[config.mk]
export PLATFORM = ihp-sg13g2
export DESIGN_NAME = gumnut_data_mem_responder
export DESIGN_NICKNAME = d
export VERILOG_FILES = /design/src/rtl/gumnut_data_mem_responder.sv
export SDC_FILE = /design/constraint.sdc
export NUM_CORES = 2
export LEC_CHECK = 0
export ABC_AREA = 1
export BUFFER_PORTS_ARGS = -buffer_cell sg13g2_buf_1
export CORE_AREA = 20 20 652 907
export CTS_CLUSTER_DIAMETER = 50
export CTS_CLUSTER_SIZE = 6
export DETAILED_ROUTE_END_ITERATION = 12
export DIE_AREA = 0 0 672 927
export GPL_ROUTABILITY_DRIVEN = 0
export PLACE_DENSITY = 0.5
export REMOVE_ABC_BUFFERS = 1
export SYNTH_ARGS = -nofsm -noshare
export SYNTH_HDL_FRONTEND = slang
export SYNTH_SLANG_ARGS = --single-unit
[constraint.sdc]
create_clock -name clk -period 1.9 [get_ports clk]
set_input_delay 0 -clock clk [delete_from_list [all_inputs] [get_ports clk]]
set_output_delay 0 -clock clk [all_outputs]
set_load 0.05 [all_outputs]
[src/rtl/gumnut_data_mem_responder.sv]
// gumnut_data_mem_responder
// Responder end of the Gumnut data bus: a Wishbone-classic style data RAM.
// A request (cyc & stb) is acknowledged after WAIT_STATES wait cycles with a
// single-cycle ack pulse. Transfers are strictly serialised through IDLE, so
// continuous requests complete once every WAIT_STATES+2 cycles.
//
// Handshake: a request is taken when cyc & stb are high in IDLE; the bus
// fields are latched at that edge and later changes are ignored. The only
// exception is cyc or stb going low during WAIT, which aborts the transfer
// (no write, no ack). ack/err are one-cycle pulses and dat_o is non-zero
// only while ack is high.
//
// Optional feature: define DMEM_ERR_EN to answer addresses >= DEPTH with
// data_err_o instead of data_ack_o (write suppressed, read data 0). Without
// it, data_err_o stays 0 and addresses wrap modulo DEPTH.
module gumnut_data_mem_responder #(
   parameter int ADDR_W      = 8,
   parameter int DATA_W      = 8,
   parameter int DEPTH       = 256,
   parameter int WAIT_STATES = 1
) (
   input  logic              clk,
   input  logic              rst_n,
   input  logic              data_cyc_i,
   input  logic              data_stb_i,
   input  logic              data_we_i,
   input  logic [ADDR_W-1:0] data_adr_i,
   input  logic [DATA_W-1:0] data_dat_i,
   output logic [DATA_W-1:0] data_dat_o,
   output logic              data_ack_o,
   output logic              data_err_o
);

   localparam int IDX_W = $clog2(DEPTH);
   // Counter preload: WAIT lasts WAIT_STATES cycles (count WS-1 down to 0).
   localparam logic [3:0] WS_LOAD = (WAIT_STATES > 0) ? 4'(WAIT_STATES - 1) : 4'd0;

   typedef enum logic [1:0] {
      ST_IDLE = 2'd0,
      ST_WAIT = 2'd1,
      ST_RESP = 2'd2
   } state_t;

   state_t              state_q, state_d;
   logic [3:0]          cnt_q;
   logic                lat_we_q;
   logic [ADDR_W-1:0]   lat_adr_q;
   logic [DATA_W-1:0]   lat_dat_q;
   logic [DATA_W-1:0]   mem [DEPTH];

   logic                req;
   logic                sel_we;
   logic [ADDR_W-1:0]   sel_adr;
   logic                sel_oor;
   logic                lat_oor;
   logic                ack_d, err_d, mem_we;
   logic [DATA_W-1:0]   dat_d;
   logic                ack_q, err_q;
   logic [DATA_W-1:0]   dat_q;

   assign req = data_cyc_i & data_stb_i;

`ifdef DMEM_ERR_EN
   localparam logic [ADDR_W:0] DEPTH_EXT = (ADDR_W + 1)'(DEPTH);
   assign sel_oor = ({1'b0, sel_adr} >= DEPTH_EXT);
   assign lat_oor = ({1'b0, lat_adr_q} >= DEPTH_EXT);
`else
   assign sel_oor = 1'b0;
   assign lat_oor = 1'b0;
`endif

   // State register.
   always_ff @(posedge clk or negedge rst_n) begin
      if (!rst_n) state_q <= ST_IDLE;
      else        state_q <= state_d;
   end

   // Next-state logic: abort in WAIT has priority over the count reaching 0.
   always_comb begin
      state_d = state_q;
      unique case (state_q)
         ST_IDLE: if (req) state_d = (WAIT_STATES == 0) ? ST_RESP : ST_WAIT;
         ST_WAIT: begin
            if (!req)               state_d = ST_IDLE;
            else if (cnt_q == 4'd0) state_d = ST_RESP;
         end
         ST_RESP: state_d = ST_IDLE;
         default: state_d = ST_IDLE;
      endcase
   end

   // Request registers and wait counter.
   always_ff @(posedge clk or negedge rst_n) begin
      if (!rst_n) begin
         cnt_q     <= 4'd0;
         lat_we_q  <= 1'b0;
         lat_adr_q <= '0;
         lat_dat_q <= '0;
      end else if (state_q == ST_IDLE) begin
         if (req) begin
            lat_we_q  <= data_we_i;
            lat_adr_q <= data_adr_i;
            lat_dat_q <= data_dat_i;
            cnt_q     <= WS_LOAD;
         end
      end else if (state_q == ST_WAIT) begin
         if (!req)               cnt_q <= 4'd0;
         else if (cnt_q != 4'd0) cnt_q <= cnt_q - 4'd1;
      end
   end

   // Transfer being resolved: with no wait states RESP is entered straight
   // from IDLE, so the live bus is used; otherwise the latched copy.
   always_comb begin
      sel_we  = lat_we_q;
      sel_adr = lat_adr_q;
      if (state_q == ST_IDLE) begin
         sel_we  = data_we_i;
         sel_adr = data_adr_i;
      end
   end

   // Output logic: next values of the registered bus outputs and write strobe.
   always_comb begin
      ack_d  = (state_d == ST_RESP) & ~sel_oor;
      err_d  = (state_d == ST_RESP) & sel_oor;
      dat_d  = '0;
      if (ack_d && !sel_we) dat_d = mem[sel_adr[IDX_W-1:0]];
      mem_we = (state_q == ST_RESP) & lat_we_q & ~lat_oor;
   end

   // Registered bus outputs, cleared asynchronously by reset.
   always_ff @(posedge clk or negedge rst_n) begin
      if (!rst_n) begin
         ack_q <= 1'b0;
         err_q <= 1'b0;
         dat_q <= '0;
      end else begin
         ack_q <= ack_d;
         err_q <= err_d;
         dat_q <= dat_d;
      end
   end

   // Memory array (not reset); written at the edge that ends RESP.
   always_ff @(posedge clk) begin
      if (mem_we) mem[lat_adr_q[IDX_W-1:0]] <= lat_dat_q;
   end

   assign data_ack_o = ack_q;
   assign data_err_o = err_q;
   assign data_dat_o = dat_q;

endmodule

[ihp-sg13g2_excerpts/config.mk]
# From ihp-sg13g2/config.mk (excerpt)
# A value set with ?= is a default, which the design's own settings replace.
export DONT_USE_CELLS += \
sg13g2_lgcp_1 \
sg13g2_sighold \
sg13g2_slgcp_1 \
sg13g2_dfrbp_2
export CORE_MARGIN ?= 17.5
export PLACE_DENSITY ?= 0.65
export MIN_ROUTING_LAYER    ?= Metal2
export MAX_ROUTING_LAYER    ?= Metal5
[ihp-sg13g2_excerpts/tech.lef]
# From ihp-sg13g2/lef/sg13g2_tech.lef (excerpt)
LAYER Metal1
  TYPE ROUTING ;
  DIRECTION HORIZONTAL ;
  PITCH 0.42 ;
  WIDTH 0.16 ;
END Metal1
LAYER Metal2
  TYPE ROUTING ;
  DIRECTION VERTICAL ;
  PITCH 0.48 ;
  WIDTH 0.20 ;
END Metal2
LAYER Metal3
  TYPE ROUTING ;
  DIRECTION HORIZONTAL ;
  PITCH 0.42 ;
  WIDTH 0.20 ;
END Metal3
LAYER Metal4
  TYPE ROUTING ;
  DIRECTION VERTICAL ;
  PITCH 0.48 ;
  WIDTH 0.20 ;
END Metal4
LAYER Metal5
  TYPE ROUTING ;
  DIRECTION HORIZONTAL ;
  PITCH 0.42 ;
  WIDTH 0.20 ;
END Metal5
# From ihp-sg13g2/lef/sg13g2_stdcell.lef (excerpt)
SITE CoreSite
  CLASS CORE ;
  SIZE 0.48 BY 3.78 ;
END CoreSite
[ihp-sg13g2_excerpts/setRC.tcl]
# From ihp-sg13g2/setRC.tcl (excerpt)
# kohm/um and pF/um, for estimates until the routed wires are extracted.
set_layer_rc -layer Metal2 -resistance 2.53519E-03 -capacitance 1.69121E-04
set_layer_rc -layer Metal3 -resistance 1.54329E-03 -capacitance 1.82832E-04
set_layer_rc -layer Metal4 -resistance 6.31424E-04 -capacitance 1.66454E-04
set_layer_rc -layer Metal5 -resistance 6.84051E-04 -capacitance 8.57431E-05
set_wire_rc -signal -resistance 2.07259E-03 -capacitance 1.73072E-04
set_wire_rc -clock -resistance 2.48603E-03 -capacitance 1.44812E-04
[ihp-sg13g2_excerpts/cells.lib]
/* An excerpt, not the whole library; the values are those that the flow read. It holds, for a
   selection of cell families, the type with the most total area after synthesis. Some cells of the
   worst setup path after layout are included. Delay tables are given for some arcs of that path.
   Further tables are examples, with their first few index points only. Everything else is left out.
   */
/* ihp-sg13g2/lib/sg13g2_stdcell_typ_1p20V_25C.lib */
library (sg13g2_stdcell_typ_1p20V_25C) {
  delay_model : table_lookup;
  capacitive_load_unit (1,pf);
  leakage_power_unit : "1pW";
  time_unit : "1ns";
  voltage_unit : "1V";
  input_threshold_pct_fall : 50;
  input_threshold_pct_rise : 50;
  nom_temperature : 25;
  nom_voltage : 1.2;
  output_threshold_pct_fall : 50;
  output_threshold_pct_rise : 50;
  slew_lower_threshold_pct_fall : 20;
  slew_lower_threshold_pct_rise : 20;
  slew_upper_threshold_pct_fall : 80;
  slew_upper_threshold_pct_rise : 80;
  operating_conditions (sg13g2_stdcell_typ_1p20V_25C) {
    process : 1;
    temperature : 25;
    voltage : 1.2;
  }
  power_lut_template (POWER_7x7ds1) {
    variable_1 : input_transition_time;
    variable_2 : total_output_net_capacitance;
  }
  lu_table_template (TIMING_DELAY_7x7ds1) {
    variable_1 : input_net_transition;
    variable_2 : total_output_net_capacitance;
  }
  power_lut_template (passive_POWER_7x1ds1) {
    variable_1 : input_transition_time;
  }
  cell (sg13g2_buf_8) {
    area : 23.5872;
    cell_leakage_power : 692.69;
    pin (X) {
      direction : "output";
      function : "A";
    }
    pin (A) {
      direction : "input";
      capacitance : 0.00856578;
      rise_capacitance : 0.00870885;
      fall_capacitance : 0.00842272;
    }
  }
  cell (sg13g2_dfrbpq_1) {
    area : 48.9888;
    cell_leakage_power : 510.516;
    pin (Q) {
      direction : "output";
      function : "IQ";
    }
    pin (CLK) {
      direction : "input";
      capacitance : 0.00276968;
      rise_capacitance : 0.00296935;
      fall_capacitance : 0.00253673;
      internal_power () {
        rise_power (passive_POWER_7x1ds1) {
          index_1 ("0.0186, 0.0966");
          values ( \
            "0.0110468, 0.0106605" \
          );
        }
      }
    }
    pin (D) {
      direction : "input";
      capacitance : 0.00141962;
      rise_capacitance : 0.00140953;
      fall_capacitance : 0.00142972;
    }
    pin (RESET_B) {
      direction : "input";
      capacitance : 0.00508666;
      rise_capacitance : 0.00509659;
      fall_capacitance : 0.00507838;
    }
    ff (IQ,IQN) {
      clear : "RESET_B'";
      clocked_on : "CLK";
      next_state : "D";
    }
  }
  cell (sg13g2_nand2_1) {
    area : 7.2576;
    cell_leakage_power : 81.2456;
    pin (Y) {
      direction : "output";
      function : "!(A*B)";
    }
    pin (A) {
      direction : "input";
      capacitance : 0.00288593;
      rise_capacitance : 0.00292764;
      fall_capacitance : 0.00284422;
    }
    pin (B) {
      direction : "input";
      capacitance : 0.00297812;
      rise_capacitance : 0.00309603;
      fall_capacitance : 0.0028602;
    }
  }
  cell (sg13g2_nand3_1) {
    area : 9.072;
    pin (Y) {
      direction : "output";
      function : "!(A*B*C)";
      timing () {
        related_pin : "B";
        timing_sense : negative_unate;
        timing_type : combinational;
        cell_rise (TIMING_DELAY_7x7ds1) {
          index_1 ("0.0186, 0.0966, 0.174, 0.3294, 0.6408, 1.263, 2.5074");
          index_2 ("0.001, 0.0234, 0.039, 0.0648, 0.108, 0.18, 0.3");
          values ( \
            "0.0295372, 0.0930953, 0.136422, 0.208544, 0.327595, 0.527243, 0.85908", \
            "0.057047, 0.136423, 0.18092, 0.252667, 0.372284, 0.571684, 0.903882", \
            "0.0721303, 0.171405, 0.220565, 0.294749, 0.414805, 0.614123, 0.946171", \
            "0.0919035, 0.226326, 0.287454, 0.373062, 0.500542, 0.702267, 1.03455", \
            "0.116275, 0.306293, 0.388494, 0.499949, 0.652717, 0.873069, 1.21365", \
            "0.142293, 0.409546, 0.527117, 0.676919, 0.880621, 1.15463, 1.53984", \
            "0.164137, 0.535143, 0.703779, 0.922972, 1.20536, 1.57533, 2.06682" \
          );
        }
      }
    }
    pin (A) {
      direction : "input";
      capacitance : 0.00287977;
      rise_capacitance : 0.00291574;
      fall_capacitance : 0.0028438;
    }
    pin (B) {
      direction : "input";
      capacitance : 0.00300949;
      rise_capacitance : 0.00311491;
      fall_capacitance : 0.00290407;
    }
    pin (C) {
      direction : "input";
      capacitance : 0.00297917;
      rise_capacitance : 0.00310025;
      fall_capacitance : 0.00285809;
    }
  }
  cell (sg13g2_nor2b_2) {
    area : 12.7008;
    pin (Y) {
      direction : "output";
      function : "!(A+!B_N)";
      timing () {
        related_pin : "B_N";
        timing_sense : positive_unate;
        timing_type : combinational;
        cell_rise (TIMING_DELAY_7x7ds1) {
          index_1 ("0.0186, 0.0966, 0.174, 0.3294, 0.6408, 1.263, 2.5074");
          index_2 ("0.001, 0.0468, 0.078, 0.1296, 0.216, 0.36, 0.6");
          values ( \
            "0.0785573, 0.213982, 0.30378, 0.452294, 0.700361, 1.11411, 1.80351", \
            "0.116584, 0.252127, 0.34221, 0.490906, 0.739416, 1.15316, 1.84362", \
            "0.14183, 0.278166, 0.368214, 0.51686, 0.765546, 1.17908, 1.86885", \
            "0.178896, 0.316831, 0.406917, 0.555457, 0.803968, 1.21797, 1.90772", \
            "0.230183, 0.372619, 0.462722, 0.611102, 0.859727, 1.27363, 1.96328", \
            "0.299348, 0.451771, 0.541562, 0.690273, 0.938432, 1.35275, 2.04218", \
            "0.39223, 0.563752, 0.653312, 0.801278, 1.05065, 1.46385, 2.15312" \
          );
        }
      }
    }
    pin (A) {
      direction : "input";
      capacitance : 0.00567165;
      rise_capacitance : 0.00582798;
      fall_capacitance : 0.00551533;
    }
    pin (B_N) {
      direction : "input";
      capacitance : 0.00268047;
      rise_capacitance : 0.00272502;
      fall_capacitance : 0.00263592;
    }
  }
  cell (sg13g2_o21ai_1) {
    area : 9.072;
    cell_leakage_power : 126.64;
    pin (Y) {
      direction : "output";
      function : "!((A1+A2)*B1)";
      internal_power () {
        related_pin : "B1";
        rise_power (POWER_7x7ds1) {
          index_1 ("0.0186, 0.0966, 0.174");
          index_2 ("0.001, 0.0234");
          values ( \
            "0.00172614, 0.00224959", \
            "0.00156982, 0.00200902", \
            "0.00172095, 0.00186158" \
          );
        }
      }
    }
    pin (A1) {
      direction : "input";
      capacitance : 0.00337155;
      rise_capacitance : 0.00346418;
      fall_capacitance : 0.00327892;
    }
    pin (A2) {
      direction : "input";
      capacitance : 0.0033406;
      rise_capacitance : 0.00352754;
      fall_capacitance : 0.00315366;
    }
    pin (B1) {
      direction : "input";
      capacitance : 0.00320963;
      rise_capacitance : 0.00329962;
      fall_capacitance : 0.00311964;
    }
  }
}
======== Word level (Yosys, flattened, before mapping) ========
Memory sizes are Yosys's and may differ from the RTL's.
Index checks and enable logic that the tools add are counted.
cells by class
  $add $sub $neg .......................... 1
  equality and inequality tests ........... 5
  mux-type cells .......................... 14
  bitwise logic cells ..................... 2
  reduce and logical (&&, ||, !) cells .... 8
operators with widths
  cell                                                                      number
  4-bit two-way mux                                                         5
  8-bit two-way mux                                                         2
  2-bit two-way mux                                                         3
  2-bit equality test (second input constant)                               2
  4-bit logical NOT                                                         1
  2-bit one-hot mux with 2 select lines                                     1
  4-bit nonzero test                                                        1
  4-bit by 1-bit subtractor with 4-bit output (second input constant)       1
  1-bit two-way mux                                                         3
  3-bit by 1-bit inequality test with 1-bit output (second input constant)  1
  3-bit AND reduction                                                       1
  1-bit AND                                                                 2
  2-bit by 1-bit equality test with 1-bit output (second input constant)    1
  2-bit logical NOT                                                         1
  2-bit inequality test (second input constant)                             1
  2-bit AND reduction                                                       1
  2-bit nonzero test                                                        1
  1-bit logical AND                                                         1
  1-bit logical NOT                                                         1
word-level totals
  flip-flop bits (word level) ............. 32
  memory bits (writable) .................. 2048
  bits of input ports ..................... 21
  output and inout port bits .............. 10
  word-level logic and storage cells ...... 38
  memories ................................ 1
memory list
  memory  words  width  read ports  clocked after memory_dff  write ports  RTL line  source
  mem     256    8      1           0                         1            49        logic [DATA_W-1:0] mem [DEPTH];

======== Longest topological paths before layout ========
  word-level depth ........................ 7
  mapped depth ............................ 20
  depth with buffers taken out ............ 16

======== Worst setup path after synthesis ========
OpenSTA, ideal clock, no wires.
  path kind ............................... reg2reg
  start ................................... register data_ack_o (netlist name)
  end ..................................... register dat_q[7], in the netlist data_dat_o[7]
  setup time .............................. 0.119 ns
  data arrival time ....................... 1.597 ns
  data required time ...................... 1.781 ns
  slack ................................... 0.185 ns
  cell stages (with the launch flop) ...... 19
  path buffers ............................ 7
  cell sequence ........................... dfrbpq_1 -> buf_8 -> nor2_2 -> buf_8 -> nand2_2 -> nand2_2 -> buf_8 -> buf_16 -> buf_16 -> buf_16 -> buf_16 -> o21ai_1 -> nand3_1 -> nand3_1 -> nand3_1 -> a21oi_1 -> nand2_1 -> nand3_1 -> nor2b_2
RTL lines
  what                  RTL line  source
  to (signal assigned)  141       dat_q <= dat_d;
  to (decl)             59        logic [DATA_W-1:0] dat_q;

======== Final worst setup path ========
  start ................................... register state_q[0]
  end ..................................... register dat_q[1], in the netlist data_dat_o[1]
on the way
  word-level cells in the longest chain between the ends .. 6
  elaborated cells on any way between the ends .. 13
ends and longest elaborated chain
  what                                                        RTL line  source
  from (decl)                                                 44        state_t state_q, state_d;
  from (signal assigned)                                      75        else state_q <= state_d;
  branches (longest 5 deep; another with memory 256 x 8 bit)  --
  8-bit two-way mux (*)                                       128       if (ack_d && !sel_we) dat_d = mem[sel_adr[IDX_W-1:0]];
  named net dat_d[1]                                          57        logic [DATA_W-1:0] dat_d;
Mark *: on every way through the listed nets, which the timed path passes.
A chain may end at the register's enable or synchronous reset.

======== Cells and area after synthesis, for the excerpt's cell types ========
cells by type
  cell type                      number  total area (µm²)
  dfrbpq_1                       2079    101847.7
  o21ai_1                        2598    23569.1
  nand2_1                        3010    21845.4
  nand3_1                        1400    12700.8
  buf_8                          304     7170.5
  nor2b_2                        7       88.9
  types not in the excerpt (22)  2674    27602.5
  all cells                      12072   194824.8

======== Worst setup path after layout, arc by arc ========
With extracted wires. A load is pins plus wire; the timer also models wire resistance, so a delay can differ from the table's value at that load.
launch
  path kind ............................... reg2reg
  clock arrival at the launching flip-flop .. 0.4575 ns
arc by arc
  cell type  pins      edge in and out  wire delay to the input (ns)  input transition (ns)  fanout  load capacitance (pF)  arc delay (ns)  output arrival (ns)
  dfrbpq_2   CLK to Q  rise to fall     0.0000                        0.0229                 3       0.0151                 0.1880          0.6455
  buf_8      A to X    fall to fall     0.0001                        0.0361                 1       0.0225                 0.0790          0.7246
  inv_8      A to Y    fall to rise     0.0001                        0.0242                 2       0.0098                 0.0206          0.7453
  nand2_2    B to Y    rise to fall     0.0001                        0.0138                 6       0.0372                 0.1095          0.8549
  nand2_2    B to Y    fall to rise     0.0009                        0.1189                 1       0.0061                 0.0625          0.9183
  nand2_2    A to Y    rise to fall     0.0000                        0.0440                 2       0.0185                 0.0755          0.9938
  buf_8      A to X    fall to fall     0.0002                        0.0680                 4       0.0734                 0.1099          1.1039
  buf_8      A to X    fall to fall     0.0013                        0.0437                 3       0.0660                 0.0962          1.2014
  buf_16     A to X    fall to fall     0.0034                        0.0404                 8       0.1128                 0.0914          1.2962
  buf_8      A to X    fall to fall     0.0021                        0.0368                 8       0.0724                 0.0941          1.3923
  buf_8      A to X    fall to fall     0.0059                        0.0440                 8       0.0379                 0.0880          1.4862
  buf_2      A to X    fall to fall     0.0006                        0.0295                 4       0.0176                 0.0883          1.5751
  nand2b_1   B to Y    fall to rise     0.0002                        0.0389                 1       0.0044                 0.0435          1.6188
  nand3_1    A to Y    rise to fall     0.0000                        0.0354                 1       0.0140                 0.1297          1.7485
  nand2_2    B to Y    fall to rise     0.0003                        0.1352                 1       0.0108                 0.0754          1.8243
  a21oi_1    A1 to Y   rise to fall     0.0002                        0.0545                 1       0.0058                 0.0744          1.8990
  a21oi_1    A2 to Y   fall to rise     0.0001                        0.0599                 1       0.0091                 0.1181          2.0172
  nand2_1    B to Y    rise to fall     0.0001                        0.1035                 1       0.0076                 0.0926          2.1098
  nand3_1    A to Y    fall to rise     0.0001                        0.0613                 1       0.0114                 0.0730          2.1829
  nand3_1    A to Y    rise to fall     0.0002                        0.0696                 1       0.0353                 0.2747          2.4579
  buf_8      A to X    fall to fall     0.0020                        0.3056                 1       0.0131                 0.1599          2.6198
  nand3_1    B to Y    fall to rise     0.0002                        0.0336                 1       0.0037                 0.0429          2.6629
  nor2b_2    B_N to Y  rise to rise     0.0000                        0.0469                 1       0.0046                 0.1029          2.7658
at the end point
  data arrival time ....................... 2.7658 ns
  data required time ...................... 2.2361 ns
  slack ................................... -0.5298 ns

==> key figures <==
Drt
  • DRT iter0 DRCs: 5236
  • Final wirelength: 488000 um
  • Drt first pass iters: 5
  • Routed via count: 90541
  • DRC: 0
  • Post-DRT Antenna Nets: 0
  • Post-DR vias/cell: 5.72
  • WL/cell: 30.8 um

Hold path
  • Hold Crit Start: data_adr_i[3]
  • Worst Hold Depth: 6
  • Hold EP: lat_adr_q[3]
  • Hold Path Class: input port to flop

Critical path
  • Worst Setup End Kind: flop
  • Crit path DAT: 2.77 ns
  • Crit path kind: flop to flop
  • Crit path max fanout: 8
  • Crit path required time: 2.24 ns
  • R2R Path End: data_dat_o[1]
  • R2r setup slk: -0.53 ns
  • Setup crit start kind: flop
  • Worst R2R Start: state_q[0]
  • R2R cell count: 22

Timing
  • Peak Freq: 0.412 GHz
  • Final Skew: 0.0150 ns
  • RSZ-0062 raised after global routing: true
  • Final Worst Setup Slack: -0.530 ns
  • Final setup fails: 8
  • Final period util: 128%
  • Actual slew at the worst max-slew pin: 0.443 ns
  • Rel. slew slack: 82.3%
  • Max-fanout violation count: 2
  • Fin crit period: 2.43 ns
  • Fin. max-slew vios: 0
  • Final count of hold timing violations: 0

Logic synthesis
  • Post-synth cell types: 28
  • Post-Syn Area: 195000 um2
  • Top-area cell type share of the netlist area: 52.3%
  • Commonest cells in the netlist: 3010 x nand2_1, 2598 x o21ai_1, 2079 x dfrbpq_1
  • Avg Inst Size Synth: 16.1 um2
  • Top post-synthesis cells by area: dfrbpq_1 52%, o21ai_1 12%, nand2_1 11%
  • Synth area leader: dfrbpq_1
  • Synth warnings: 1
  • #FFs+latches synth: 2079
  • Cells after synthesis: 12072
  • Sequential-to-total area share from yosys stat: 52.3%
  • Cell with the most instances after synthesis: nand2_1
  • Main synth FF type: dfrbpq_1

Clocking
  • Clk sinks: 2079
  • Worst-Skew Late Latency: 0.46 ns
  • CTS root buf: buf_16
  • Total CTS buffers: 448
  • Clk slew on worst S/H paths: 0.02 ns
  • CTS H-Tree Depth: 6
  • TritonCTS clock tree: done
  • Clock Tree Buf Depth: 4

Global routing
  • Largest net degree at the start of global routing: 9
  • Antenna violations before repair: 14
  • Gr usage total: 9.75%
  • Grt total ovfl: 0
  • Vias in the first global route: 89234
  • First-pass GRT wire length: 698000 um

Outcome
  • Violated checks: max-fanout violations, negative setup slack
  • Status: finished, violations left

Pwr
  • Comb pwr share: 11.4%
  • Tot Pwr: 126000 uW
  • Peak supply drop: 25.3 mV
  • Clock share of power: 41.0%
  • Sw Pwr: 25600 uW
  • Switching share of power: 20.3%
  • P per Cell Area: 529 nW/um2
  • Sequential power share: 47.6%
  • Static Leak: 21.2 uW
  • Internal: 101000 uW

Die
  • # IOs: 31
  • Initial Util: 35.0%
  • Die span in y: 927 um
  • N_taps: 0
  • Core box area: 556000 um2
  • Die W: 672 um
  • Num rows: 233
  • Die ar.: 623000 um2

Layout
  • Share of layout cells above drive strength 1: 11.0%
  • Footprint of the multi-input gates: 68900 um2
  • Non-filler cells in the finished layout: 15831
  • Final net count: 15736
  • Area grow syn2layout: 22.4%
  • Fillers: 34191
  • FF/Latch Area: 102000 um2

Placed design
  • Port bufs: 29
  • Pre-CTS worst setup slack: -2.00 ns
  • Placed Instances: 15169
  • Post-DP HPWL: 374000 um

Job
  • Max Cap Viol: 0
## how the worst max path moves through the flow
stage	from	endpoint	slack, ns	depth (start not counted)
4_1_cts	state_q[0]	data_dat_o[1]	-0.51	18
2_1_floorplan	data_ack_o	data_dat_o[0]	-5.76	12
6_report	state_q[0]	data_dat_o[1]	-0.53	22
3_5_place_dp	state_q[0]	data_dat_o[1]	-2.00	23
3_3_place_gp	state_q[0]	data_dat_o[2]	-0.73	21
5_1_grt	state_q[0]	data_dat_o[4]	-0.69	21
## critical path: stages (launching register included)
cell and delay, ns:
dfrbpq_2 0.19, buf_8 0.08, inv_8 0.02, nand2_2 0.11, nand2_2 0.06, nand2_2 0.08, buf_8 0.11, buf_8 0.10
buf_16 0.09, buf_8 0.09, buf_8 0.09, buf_2 0.09, nand2b_1 0.04, nand3_1 0.13, nand2_2 0.08, a21oi_1 0.07
a21oi_1 0.12, nand2_1 0.09, nand3_1 0.07, nand3_1 0.27, buf_8 0.16, nand3_1 0.04, nor2b_2 0.10
## placed cells by master (no fill, tap or decap), types with 3 or more instances in the layout
master,count
nand2_1,2922
o21ai_1,2598
dfrbpq_1,2077
tiehi,2048
nand3_1,1400
buf_1,1327
inv_1,599
a21oi_1,534
buf_16,532
nand2b_1,468
buf_2,451
buf_4,301
buf_8,270
nand2_2,104
nor2_1,55
dlygate4sd3_1,33
inv_2,26
a21oi_2,22
antennanp,11
and2_2,10
inv_4,9
nor2b_2,7
nor3_1,5
and2_1,5
nor3_2,4
nor2_2,3
## through the flow
step	setup TNS [ns]	hold slack, ns	utilization (%)	instance area, um2
3_3_place_gp	-7.44	0.180	38.4	214000
3_5_place_dp	-18.81	0.180	38.4	214000
6_report	-3.68	0.253	42.8	238000
5_1_grt	-5.38	0.0282	42.8	238000
4_1_cts	-3.74	0.0132	42.7	237000
2_1_floorplan	-2488.96	0.0970	-	188000
## power by group through the flow
stage	Combinational (uW)	Sequential (uW)	Clock, uW
2_1_floorplan	8310	60400	0
3_3_place_gp	14000	60500	0
3_5_place_dp	14000	60500	0
4_1_cts	14400	60000	51900
5_1_grt	15900	60000	53700
6_report	14400	60000	51700
## registers in the layout, indices dropped and copies added (netlist names)
name	cells
data_dat_o	8
lat_adr_q	8
lat_we_q	1
cnt_q	4
mem	2048
lat_dat_q	8
data_ack_o	1
state_q	1
## kinds of logic after synthesis
family | count (synthesis) | synth area share (%)
DFF | 2079 | 52.3
and+or+nand+nor | 4986 | 20.4
buffers and inverters | 1848 | 12.6
xor gates and xnor gates | 2 | 0.0149
AOI/OAI and AO/OA | 3154 | 14.7
muxes | 1 | 0.00931
other | 2 | 0.00745
## final cells by class
type / instances / area share, %
antenna: 11 / 0.0251
clock buffer: 470 / 8.82
clock inverter: 85 / 0.230
inverter: 550 / 1.27
multi-input combinational: 8143 / 28.9
sequential: 2079 / 42.7
tie: 2049 / 6.24
timing repair buffer: 2444 / 11.8
## what timing repair did
action / in CTS / in global routing
hold buffers: 32 / 1
setup buffers: 74 / 20
gates resized for setup: 148 / 168
setup endpoints to repair: 99 / 795
hold endpoints to repair: 49 / 1
pin swaps: 126 / 64
## layer usage
metal | global-route usage (%) | up-vias | wire (um)
Metal2 | 24.6 | 41921 | 266000
Metal5 | 0 | - | 135
Metal4 | 0.0686 | 21 | 14700
Metal1 | - | 46903 | -
Metal3 | 15.2 | 1696 | 207000
Note: power is estimated with default switching activity, not from simulation.
